## config.mk

```make
export PLATFORM = asap7
export DESIGN_NAME = baby_mem_bridge
export DESIGN_NICKNAME = d
export VERILOG_FILES = /design/src/rtl/baby_mem_bridge.sv
export SDC_FILE = /design/constraint.sdc
export NUM_CORES = 1
export LEC_CHECK = 0
export BUFFER_PORTS_ARGS = -buffer_cell BUFx2_ASAP7_75t_R
export CORE_ASPECT_RATIO = 1.25
export CORE_MARGIN = 1.5
export CORE_UTILIZATION = 55
export CORNER = WC
export DETAILED_ROUTE_END_ITERATION = 7
export PLACE_DENSITY_LB_ADDON = 0.05
export SETUP_SLACK_MARGIN = 5.0
export SYNTH_ARGS = -nofsm -noshare
export SYNTH_HDL_FRONTEND = slang
export SYNTH_SLANG_ARGS = --single-unit
```

## constraint.sdc

```tcl
# times in ps, capacitances in fF
create_clock -name clk_i -period 660 [get_ports clk_i]
set_input_delay 0 -clock clk_i [delete_from_list [all_inputs] [get_ports clk_i]]
set_output_delay 0 -clock clk_i [all_outputs]
set_load 2 [all_outputs]
```

## src/rtl/baby_mem_bridge.sv

```systemverilog
`default_nettype none
// ============================================================================
//  Module      : baby_mem_bridge
//  Description : Byte-serial bridge between the Manchester Baby 32-bit word
//                memory port and the 8-bit TinyTapeout IO bus. Each access
//                sends a header byte {we, pad, addr}, then moves one word as
//                four bytes LSB first, with a per-byte idle timeout.
//  Revision    : 1.0 - initial release
// ============================================================================
module baby_mem_bridge #(
  parameter int ADDR_W  = 5,
  parameter int TIMEOUT = 255
) (
  input  logic              clk_i,
  input  logic              reset_i,
  input  logic              mem_req_i,
  input  logic              mem_we_i,
  input  logic [ADDR_W-1:0] mem_addr_i,
  input  logic [31:0]       mem_wdata_i,
  output logic [31:0]       mem_rdata_o,
  output logic              mem_ack_o,
  output logic              mem_err_o,
  output logic [7:0]        bus_data_o,
  output logic              bus_oe_o,
  output logic              bus_strobe_o,
  input  logic              bus_ready_i,
  input  logic [7:0]        bus_data_i,
  input  logic              bus_valid_i
);

  // Timeout counter only needs to count up to TIMEOUT itself.
  localparam int c_to_w = (TIMEOUT < 2) ? 1 : $clog2(TIMEOUT + 1);

  typedef enum logic [2:0] {
    S_IDLE   = 3'd0,
    S_HEADER = 3'd1,
    S_WDATA  = 3'd2,
    S_RDATA  = 3'd3,
    S_DONE   = 3'd4
  } state_t;

  state_t              r_state;
  state_t              w_next;
  logic                r_we;
  logic [ADDR_W-1:0]   r_addr;
  logic [31:0]         r_wdata;
  logic [23:0]         r_shadow;   // bytes 0..2 of a load; byte 3 goes straight to r_rdata
  logic [31:0]         r_rdata;
  logic [1:0]          r_cnt;
  logic [c_to_w-1:0]   r_to;
  logic                r_err;
  logic [7:0]          w_hdr;
  logic                w_xfer;
  logic                w_busy;
  logic                w_to_hit;
  logic                w_timeout;

  assign mem_rdata_o = r_rdata;

  // Header byte: write flag in bit 7, address right-aligned and zero padded.
  assign w_hdr    = {r_we, 7'(r_addr)};
  assign w_busy   = (r_state == S_HEADER) || (r_state == S_WDATA) || (r_state == S_RDATA);
  // Abort on the idle cycle that would bring the counter up to TIMEOUT.
  assign w_to_hit = (TIMEOUT != 0) && ((int'(r_to) + 1) == TIMEOUT);

  // State register.
  always_ff @(posedge clk_i or posedge reset_i) begin
    if (reset_i) begin
      r_state <= S_IDLE;
    end else begin
      r_state <= w_next;
    end
  end

  // Next-state decode, byte-transfer detection and bus/ack outputs.
  always_comb begin
    w_next       = r_state;
    w_xfer       = 1'b0;
    w_timeout    = 1'b0;
    bus_oe_o     = 1'b0;
    bus_strobe_o = 1'b0;
    bus_data_o   = 8'h00;
    mem_ack_o    = 1'b0;
    mem_err_o    = 1'b0;
    case (r_state)
      S_IDLE: begin
        if (mem_req_i) w_next = S_HEADER;
      end
      S_HEADER: begin
        bus_oe_o     = 1'b1;
        bus_strobe_o = 1'b1;
        bus_data_o   = w_hdr;
        w_xfer       = bus_ready_i;
        if (w_xfer) w_next = r_we ? S_WDATA : S_RDATA;
      end
      S_WDATA: begin
        bus_oe_o     = 1'b1;
        bus_strobe_o = 1'b1;
        bus_data_o   = r_wdata[{r_cnt, 3'b000} +: 8];
        w_xfer       = bus_ready_i;
        if (w_xfer && (r_cnt == 2'd3)) w_next = S_DONE;
      end
      S_RDATA: begin
        w_xfer = bus_valid_i;
        if (w_xfer && (r_cnt == 2'd3)) w_next = S_DONE;
      end
      S_DONE: begin
        mem_ack_o = 1'b1;
        mem_err_o = r_err;
        w_next    = S_IDLE;
      end
      default: w_next = S_IDLE;
    endcase
    if (w_busy && !w_xfer && w_to_hit) begin
      w_timeout = 1'b1;
      w_next    = S_DONE;
    end
  end

  // Request latching, byte counter, timeout counter and load-data capture.
  always_ff @(posedge clk_i or posedge reset_i) begin
    if (reset_i) begin
      r_we     <= 1'b0;
      r_addr   <= '0;
      r_wdata  <= 32'h0;
      r_shadow <= 24'h0;
      r_rdata  <= 32'h0;
      r_cnt    <= 2'd0;
      r_to     <= '0;
      r_err    <= 1'b0;
    end else begin
      case (r_state)
        S_IDLE: begin
          if (mem_req_i) begin
            r_we    <= mem_we_i;
            r_addr  <= mem_addr_i;
            r_wdata <= mem_wdata_i;
            r_cnt   <= 2'd0;
            r_to    <= '0;
          end
        end
        S_HEADER: begin
          if (w_xfer) r_cnt <= 2'd0;
        end
        S_WDATA: begin
          if (w_xfer) r_cnt <= r_cnt + 2'd1;
        end
        S_RDATA: begin
          if (w_xfer) begin
            case (r_cnt)
              2'd0:    r_shadow[7:0]   <= bus_data_i;
              2'd1:    r_shadow[15:8]  <= bus_data_i;
              2'd2:    r_shadow[23:16] <= bus_data_i;
              default: r_rdata         <= {bus_data_i, r_shadow};
            endcase
            r_cnt <= r_cnt + 2'd1;
          end
        end
        S_DONE: begin
          r_err <= 1'b0;
          r_to  <= '0;
        end
        default: ;
      endcase
      if (w_busy) begin
        r_err <= w_timeout;
        if (w_xfer) r_to <= '0;
        else        r_to <= r_to + 1'b1;
      end
    end
  end

endmodule
`default_nettype wire

```

==> results of run 1 <==
state kept, by name, indices dropped and copies added, names as in the netlist:
name and cells:
r_state 3, r_addr 5, r_cnt 2, mem_rdata_o 32, r_to 8, r_shadow 24
r_wdata 32, r_err 1, r_we 1
final cells by class:
class                   count  area [um2]  area share (%)
flip-flops and latches    108        40.9            38.4
multi-input cells         321        33.3            31.2
repair buffers            265        19.5            18.3
tie cells                 108        4.72            4.43
inverters                  75        3.32            3.12
well taps                  98        2.86            2.68
clock buffers              12        1.34            1.26
clock inverters             4       0.583           0.547
power groups by stage:
stage               registers, mW  clock network [mW]  logic, mW
finish                      0.265              0.0825      0.344
global route                0.268              0.0872      0.360
CTS                         0.264              0.0825      0.339
detailed placement          0.269                   0      0.290
global placement            0.268                   0      0.286
floorplan                   0.264                   0      0.256
kinds of logic after synthesis:
logic type             count (synthesis)  share of synthesized area (%)
XOR/XNOR                               2                          0.395
AND/OR/NAND/NOR                      139                           15.6
AO/OA/AOI/OAI                        180                           25.0
other                                  1                         0.0539
flip-flops                           108                           50.4
buffers and inverters                117                           8.60
worst register-to-register path, stage by stage (launching register included):
cell and delay, ps:
DFFASRHQNx1_ASAP7_75t_R 107, BUFx2_ASAP7_75t_R 68, INVx1_ASAP7_75t_R 42, OR3x1_ASAP7_75t_R 95, BUFx5_ASAP7_75t_R 92, NAND2x1_ASAP7_75t_R 43
OA21x2_ASAP7_75t_R 39, BUFx2_ASAP7_75t_R 27
metrics by stage:
step,hold slack (ps),util [%]
2_1_floorplan,14.8,-
3_3_place_gp,40.2,64.8
3_5_place_dp,40.4,64.8
4_1_cts,2.29,74.0
5_1_grt,0.605,74.2
6_report,6.34,74.2
metal layers:
layer	vias up	track usage, %
M5	0	2.76
M3	386	21.8
M6	0	0
M1	2391	-
M4	68	2.33
M2	3555	20.6
M7	-	0
synth_stat cells, drive strengths merged:
cell type	instances
AOI21	16
AND5	1
NAND2	70
XOR2	1
OR2	6
AO221	3
AOI211	2
AND3	4
NOR3	1
OAI21	25
NOR2	6
OR4	6
DFFASRHQN	108
XNOR2	1
AO31	2
AO211	2
AO21	2
BUF	42
AND2	5
AO32	1
OA31	1
INV	75
AND4	2
OA211	22
TIEHI	1
OA21	103
OR5	5
OR3	33
AOI221	1
path summary, 6_finish.rpt:
check	slack, ps	startpoint	to
worst max-delay path	101	r_cnt[0]	bus_data_o[4]
worst min-delay path	6	mem_wdata_i[5]	r_wdata[5]
worst max register to register	122	r_state[0]	r_wdata[22]
worst min register to register	83	r_err	r_err
max in group asynchronous	555	reset_i	r_to[7]
min in group asynchronous	24	reset_i	r_wdata[17]
cell usage in the layout (no fill, tap or decap), drive strengths merged:
master and count:
NOR2 6, OA211 22, AO221 3, AND4 2
OA31 1, OA21 103, NAND2 70, DFFASRHQN 108
CKINVDC 1, OR4 6, AO211 2, NOR3 1
XOR2 1, AND3 4, OR5 5, AOI211 2
TIEHI 108, AND5 1, OR2 6, OR3 33
AO32 1, AO21 2, XNOR2 1, INV 78
AOI21 16, BUF 277, AO31 2, OAI21 25
AND2 5, AOI221 1
==> summary by stage, run 1 <==
Synth
The cell count after synthesis came out at 547. The synthesized design contains 108 register bits. The area of the mapped netlist is 81.2 um2. The post-synthesis sequential area ratio is 50.4%. The synthesized design devotes to its leading area cell type 50.4% of total area. The netlist uses 34 different library cells. The average instance in the mapped netlist occupies 0.148 um2. After synthesis, the cell types taking the most area are DFFASRHQNx1_ASAP7_75t_R, OA21x2_ASAP7_75t_R, NAND2x1_ASAP7_75t_R, INVx1_ASAP7_75t_R, OAI21x1_ASAP7_75t_R. The Yosys warning count is 1.

Summed over all instances, the cell type with the most area after synthesis is DFFASRHQNx1_ASAP7_75t_R.

Placed design
The worst slack at placement is 150 ps. In this run the tool buffered the top-level ports with 94 buffer cells. Summing all placed instances gives a cell area of 93.0 um2. The number of placed instances, taps included, is 817. The last weighted congestion value of the routability-driven placer is 0.557.

The placed wire-length estimate is 1.17 mm.

STA
The post-layout worst setup margin is 101 ps. Timing would allow up to 1790 MHz. After layout, the minimum clock period comes to 559 ps. Setup repair after global routing left no endpoint under its margin.

The ratio of final minimum period to clock period is 84.7%. The transition at the pin with the smallest max-transition slack is 252 ps. The total count of hold-check failures in the final report is 0.

The max-slew violation count is 0. On the final layout, the worst clock skew is 7.08 ps. The headroom to the max-slew limit is 21.3%.

The final setup TNS is 0 ps. The final setup violation count is 0.

Floorplan
For this configuration, the core starts out at a cell density of 56.6%. Row generation in the floorplan step produced 49 rows. The die covers 230 um2. 95 I/O pins were placed. The floorplan step set the die height to 16.6 um. The core box area is 144 um2. The horizontal extent of the die is 13.9 um.

Power
Combinational cells account for 49.7% of the total power. The sum of internal, switching and leakage power is 691 uW. The areal power density over the cells is 6490 nW/um2.

Summed over all cells, the static leakage comes to 1020 nW. In this run the power spent charging and discharging nets is 254 uW. The proportion of power drawn by the clock network is 11.9%. Net switching is 36.7% of the power. The internal power of the cells totals 436 uW. The worst vdd rail ir drop is 0.00302 V. The sequential group share of total power is 38.3%.

Global routing
Entering global routing, the biggest net connects 56 pins. The first global-routing pass estimated 3.00 mm of wire. The via count of the first global-routing pass is 6098. For this run the aggregate overflow at the end of global routing stands at 0. Global routing used 9.82% of the available tracks.

Drt
The detailed router used layers up to and including M5. The total routed wire length on the M2 layer is 617 um. The routed length on M4 is 161 um. The DRC violation count after routing is 0.

The number of iterations in the first detailed-routing pass is 4. Once detail routing completed, the nets flagged for antenna violations numbered 0. The M3 layer wire length in the routed design is 1.02 mm. The number of vias in the routed layout is 6400. Dividing the detail-routed via count by the number of cells gives 6.46.

The per-cell routed wire length is 1.87 um. The final layout contains routed wiring with a total length of 1.85 mm. The first routing iteration left 137 violations.

Setup path
The kind of critical path is flop to output pin. The critical path crosses 5 cells after its start point. The signal on the critical path passes through BUFx2, OA211x2, OAI21x1, OAI21x1, BUFx2. The length in cells of the worst reg-to-reg path is 7. On the critical path the largest part of the delay comes from compound AO/OA/AOI/OAI gates. In this design, the stage delay of the slowest critical-path cell is 147 ps. The critical path contains buffers and inverters numbering 2 combined. The arrival time of the worst setup path is 559 ps. The worst setup path is captured at an output pin. For this design, the slowest cell found on the critical path is DFFASRHQNx1_ASAP7_75t_R. The required time reported for the critical path endpoint is 660 ps.

The nature of the critical path startpoint is a flop. The maximum fanout along the worst path is 36.

Clock tree
The clock tree buffer depth is 2. The TritonCTS clock tree is done. Once the clock tree was built, the setup fixing pass inserted 0 buffers. In this run the clock root is driven by a BUFx4_ASAP7_75t_R.

The CTS buffer count is 9. The number of sinks driven by the clock tree is 108. The clock latency on the worst-skew pair is 97 ps. The H-tree was split into 3 levels. The clock edge transition at the registers on the reported setup and hold paths is 47 ps.

The hold buffer count at cts is 154.

Layout
The number of antenna diodes in the final layout is 0. Compared with the post-synthesis result, the final layout area differs by 31.2%. The finished cells cover 107 um2. The number of standard cells in the layout, taps in and fillers out is 991. The final net count is 939. The share of layout cells above drive strength 1 is 47.8%.

The fill cell total of the finished layout is 700.

Outcome
The run finished with clean final reports.

Hold path
The worst min-delay path category is input pin to flop. The worst hold path was traced through 5 stages.

Job
Max-cap violations in this run came to 0.
No activity file was read; power rests on OpenSTA's default activity.
==> run 2, diff against run 1 <==
CORE_UTILIZATION = 52   (was 55)
clock period = 514 ps   (was 660 ps; I/O delays follow)
==> run 2 against run 1 <==
Compared with the run above:
- worst hold slack worse by 3.3 ps
- clock skew is 0.095 ps higher
- clock power is 25% higher
- global-route usage is 0.47 points lower
- via count is 1.8% lower
- final cell count is 1.2% higher
- die area is 4.6% higher
- routed wire length is 3.8% lower
- power is 28% higher
- critical path type is now flop to flop
- largest cell class unchanged
- highest routed layer unchanged
==> summary by stage, run 2 (synthesis gave the netlist of run 1 again) <==
STA
The headroom to the max-slew limit is 23.3%. The largest clock skew in the final design is 7.17 ps. The transition at the pin with the smallest max-transition slack is 245 ps. Based on the critical path, the design can be clocked at up to 2040 MHz.

The max-slew violation count came to 0. The worst path uses 95.4% of the clock period. Setup repair after global routing left no endpoint under its margin. The final setup TNS is 0 ps. Setup violations remaining at the end of the flow were counted as 0.

After layout, the minimum clock period comes to 490 ps. The total count of hold-check failures in the final report is 0.

Power
The sum of internal, switching and leakage power is 885 uW. The leakage power total is 1030 nW. The areal power density over the cells is 8260 nW/um2. The worst vdd rail ir drop is 0.00369 V.

Layout
Relative to the synthesized area, the layout overhead comes to 31.8%. The most common cell after layout, fill and taps aside is BUFx2_ASAP7_75t_R. The post-route netlist has 48.5% of its cells at a drive strength greater than 1. The core utilization of the finished layout is 69.9%. For this run, the number of standard cells in the final layout without fillers is 1003. The final net count is 947. The number of antenna repair diodes is 0. Leaving out fill and tap cells, the most frequent cells in the layout are BUFx2_ASAP7_75t_R, DFFASRHQNx1_ASAP7_75t_R, TIEHIx1_ASAP7_75t_R. After filler insertion, the fill cell instance count of the layout stands at 784.

Placed design
During placement, the flow inserted port buffers numbering 94. Detailed placement ended at an HPWL of 1.18 mm. The number of placed cells counting well taps is 821. The congestion estimate from routability-driven global placement came to 0.560.

Global routing
Entering global routing, the biggest net connects 77 pins. The first global-routing pass estimated 2.90 mm of wire. For this run, the total global-route usage over all layers was measured as 9.35%. The global-route congestion overflow total is 0.

The via count of the first global-routing pass came to 6028.

Drt
The number of violations reported at the end of detailed-routing iteration 0 is 170. In the routed layout, each cell is associated on average with a via count of 6.26. The DRC violation count after routing is 0. The highest metal layer with signal wires is M5. Detailed routing placed a total of 954 um of wire on M3. The number of vias in the routed layout is 6282. The routed length on M4 is 129 um. The first detailed-routing pass ran for 3 iterations.

The total routed wire length on the M2 layer is 631 um. The final layout contains routed wiring with a total length of 1.78 mm. Once detail routing completed, the nets flagged for antenna violations numbered 0. The per-cell routed wire length is 1.78 um.

Setup path
The arrival time of the worst setup path is 560 ps. The kind of critical path is flop to flop. STA classifies the critical path endpoint as a flop. For the worst setup path, the data required time is 584 ps. The maximum fanout along the worst path is 76. The nature of the critical path startpoint is a flop.

Measured in cells, the most critical reg-to-reg path has a length of 7.

Floorplan
The core region is 153 um2. The horizontal extent of the die is 14.2 um. The die is 17.0 um tall.

The initial core utilization is 53.0%. In this run the count of I/O pins placed on the die edge is 95. The floorplan has 51 rows. The floorplan step defined a die boundary enclosing 241 um2.

Clock tree
The clock latency on the worst-skew pair is 98 ps. The clock edge transition at the registers on the reported setup and hold paths is 50 ps. The CTS root buffer is BUFx4_ASAP7_75t_R. The longest clock path from root to sink contains 2 buffers. The CTS buffer count is 9. The TritonCTS clock tree is done.

The CTS H-tree depth is 3. The clock drives 108 sinks.

Outcome
The run finished with clean final reports.

Hold path
The worst min-delay path category is input pin to async pin.

Job
The max-capacitance violation count is 0.
-- run 2: where the power goes --
group / switching, mW / leakage [nW] / internal, mW / total (mW)
Sequential: 0.0534 / 278 / 0.287 / 0.340
Clock: 0.0652 / 27.7 / 0.0381 / 0.103
Combinational: 0.206 / 728 / 0.235 / 0.441
Total: 0.324 / 1030 / 0.559 / 0.885
-- run 2: path summary, 6_finish.rpt --
check / slack [ps] / endpoint / startpoint
max: 24 / r_wdata[21] / r_state[2]
min: 3 / r_wdata[22] / reset_i
max reg2reg: 24 / r_wdata[21] / r_state[2]
min reg2reg: 83 / mem_rdata_o[3] / r_shadow[3]
max in group asynchronous: 327 / r_shadow[4] / reset_i
min in group clk_i: 7 / r_wdata[17] / mem_wdata_i[17]
-- run 2: per-stage QoR --
stage	worst slack, ps	instance area, um2	hold WS [ps]
2_1_floorplan	5.51	85.9	14.8
3_3_place_gp	74.3	93.2	40.2
3_5_place_dp	62.9	93.2	40.5
4_1_cts	1.25	106	0.223
5_1_grt	8.49	107	0.0972
6_report	23.6	107	3.04
-- run 2: worst max-delay path, cell delays in order (launching register included) --
cell	delay, ps
DFFASRHQNx1_ASAP7_75t_R	95
BUFx2_ASAP7_75t_R	65
NAND2x1_ASAP7_75t_R	37
OR3x1_ASAP7_75t_R	53
BUFx8_ASAP7_75t_R	68
NAND2x1_ASAP7_75t_R	45
OA21x2_ASAP7_75t_R	40
BUFx2_ASAP7_75t_R	27
-- run 2: layout make-up --
cell class                      count  area (um2)  share of cell area, %
Inverter                           75        3.34                   3.12
Clock buffer                       12        1.27                   1.18
Tap cell                          102        2.97                   2.78
Sequential cell                   108        40.9                   38.2
Clock inverter                      4       0.394                  0.368
Multi-Input combinational cell    321        33.3                   31.1
Tie cell                          108        4.72                   4.41
Timing Repair Buffer              273        20.2                   18.8
-- run 2: metal layers --
metal	vias up	track usage [%]
M2	3447	20.1
M6	0	0
M5	0	3.22
M7	-	0
M3	356	20.2
M1	2407	-
M4	72	1.94
-- run 2: repair_timing --
action,4_1_cts,5_1_grt
gates resized for setup,2,4
hold buffers,152,11
setup endpoints to repair,6,9
setup buffers,0,3
hold endpoints to repair,143,11
==> run 3, diff against run 2 <==
MAX_ROUTING_LAYER = M5   (was unset)
==> run 3 against run 2 <==
Compared with the run above:
- sequential power about the same
- utilization is 0.34 points lower
- sequential share of layout area increased by 0.19 points
- critical path depth unchanged
- final cell count fell by 1.0%
- largest power group unchanged
- setup slack worse by 14 ps
- clock power rose by 8%
- clock skew fell by 0.53 ps
==> summary by stage, run 3 (synthesis gave the netlist of run 1 again) <==
Outcome
The run finished with clean final reports.

Global routing
Entering global routing, the biggest net connects 77 pins. The global-route wire length before repair is 2.89 mm. After global routing the overflow that remains totals 0. The via count of the first global-routing pass is 5968. Across every metal layer, demand over resource in global routing totals 12.2%.

STA
The max-slew violation count is 0. The maximum clock frequency is 1980 MHz. For the pin with the worst max-slew slack, the measured transition is 257 ps.

Adding up every negative setup slack in the final design gives 0 ps. The worst hold slack after final layout is 5.69 ps. The largest clock skew in the final design is 6.64 ps. The final setup violation count is 0. The clock period could shrink to 505 ps. The headroom to the max-slew limit is 19.8%.

The ratio of final minimum period to clock period is 98.2%. The total count of hold-check failures in the final report came to 0. Setup repair after global routing left no endpoint under its margin.

Once routing completed, OpenROAD measured the worst setup slack at 9.25 ps.

Clock tree
The clock edge transition at the registers on the reported setup and hold paths is 45 ps. The CTS H-tree depth is 3. Counting along the longest clock path gives a buffer depth of 2. Clock tree synthesis found a total of 108 sinks. At the later pin of the worst-skew pair, clock insertion delay measures 97 ps. The CTS root buffer is BUFx4_ASAP7_75t_R. The TritonCTS clock tree is done. TritonCTS created 9 clock buffers.

Job
The tool flagged a number of max-cap violations equal to 0.

Floorplan
The total die area is 241 um2. The core box area is 153 um2. The initial core utilization is 53.0%. The horizontal extent of the die is 14.2 um. 95 I/O pins were placed.

The number of standard-cell rows in the floorplan is 51. The die is 17.0 um tall.

Setup path
At the worst endpoint, the arrival time is 577 ps. The nature of the critical path startpoint is a flop. The type of destination of the critical path is a flop. The kind of critical path is flop to flop. The startpoint identified for the worst register-to-register timing path is r_state[2].

The minimum setup slack among reg-to-reg paths is 9 ps. Along the worst path, the maximum fanout reaches 76. The origin of the worst setup path is r_state[2]. For the worst setup path, the data required time is 586 ps.

Layout
The share of layout cells above drive strength 1 is 47.9%. In the layout the commonest cells are BUFx2_ASAP7_75t_R, DFFASRHQNx1_ASAP7_75t_R, TIEHIx1_ASAP7_75t_R. Compared with the post-synthesis result, the final layout area differs by 31.2%. The most common cell after layout, fill and taps aside is BUFx2_ASAP7_75t_R. The final net count is 938. The number of antenna repair diodes is 0. The post-layout instance area is 107 um2.

Hold path
The worst hold path startpoint is mem_wdata_i[22]. The worst hold path belongs to the class input pin to flop.

Drt
The DRC violation count after routing is 0. The routed layout has 6241 vias. The number of iterations in the first detailed-routing pass is 4. The routed design has 1.79 mm of wire. In this run the remaining antenna-violating nets after routing total 0. The per-cell routed wire length is 1.80 um. The number of vias per cell is 6.28. The detailed router finished its first iteration with 131 violations.

Power
The worst-case IR drop observed on VDD is 0.00389 V. Power spread over the standard cell area amounts to 8360 nW/um2. The leakage power total is 1030 nW.

Placed design
The total cell area at the placement stage is 93.2 um2. The worst slack at placement is 61.8 ps. During placement, the flow inserted port buffers numbering 94. Detailed placement finished with a half-perimeter wire length of 1.20 mm. The last weighted congestion value of the routability-driven placer is 0.593.
[run 3: per-stage QoR]
stage | power (mW) | cells | util [%]
after floorplan | 0.668 | 654 | -
after global placement | 0.714 | 821 | 60.9
after detailed placement | 0.718 | 821 | 60.9
after CTS | 0.886 | 987 | 69.3
after global routing | 0.922 | 993 | 69.6
final | 0.890 | 993 | 69.6
[run 3: final cells by class]
class / count / area, um2
fillers: 816 / 46.6
flip-flops and latches: 108 / 40.9
multi-input cells: 321 / 33.3
repair buffers: 264 / 19.5
tie cells: 108 / 4.72
inverters: 75 / 3.34
well taps: 102 / 2.97
clock buffers: 13 / 1.65
clock inverters: 2 / 0.190
[run 3: repair_timing]
item                       in CTS  in global routing
hold endpoints to repair      142                  6
resized for setup               2                  2
setup endpoints to repair       6                  8
hold buffers                  151                  4
setup buffers                   0                  2
[run 3: worst paths after layout]
check | endpoint | cells past startpoint
max in group asynchronous | r_shadow[3] | 6
min in group asynchronous | r_wdata[22] | 5
max reg2reg | r_wdata[24] | 7
min | r_wdata[22] | 5
max | r_wdata[24] | 7
min reg2reg | mem_rdata_o[2] | 1
[run 3: critical path: stages, from the launching register on]
cell and delay [ps]:
DFFASRHQNx1_ASAP7_75t_R 94, BUFx2_ASAP7_75t_R 65, NAND2x1_ASAP7_75t_R 36, OR3x1_ASAP7_75t_R 55, BUFx6f_ASAP7_75t_R 52, NAND2x1_ASAP7_75t_R 49, OA21x2_ASAP7_75t_R 40, BUFx2_ASAP7_75t_R 28
[run 3: routing by layer]
layer | routed length [um] | global-route usage (%) | up-vias
M3 | 967 | 20.4 | 323
M6 | 0 | - | 0
M4 | 123 | 1.90 | 71
M2 | 623 | 19.5 | 3459
M7 | 0 | - | -
M1 | - | - | 2388
M5 | 75 | 3.38 | 0
[run 3: power breakdown]
part	internal [mW]	switching [mW]
Clock	0.0483	0.0622
Sequential	0.287	0.0540
Combinational	0.234	0.204
Total	0.569	0.320
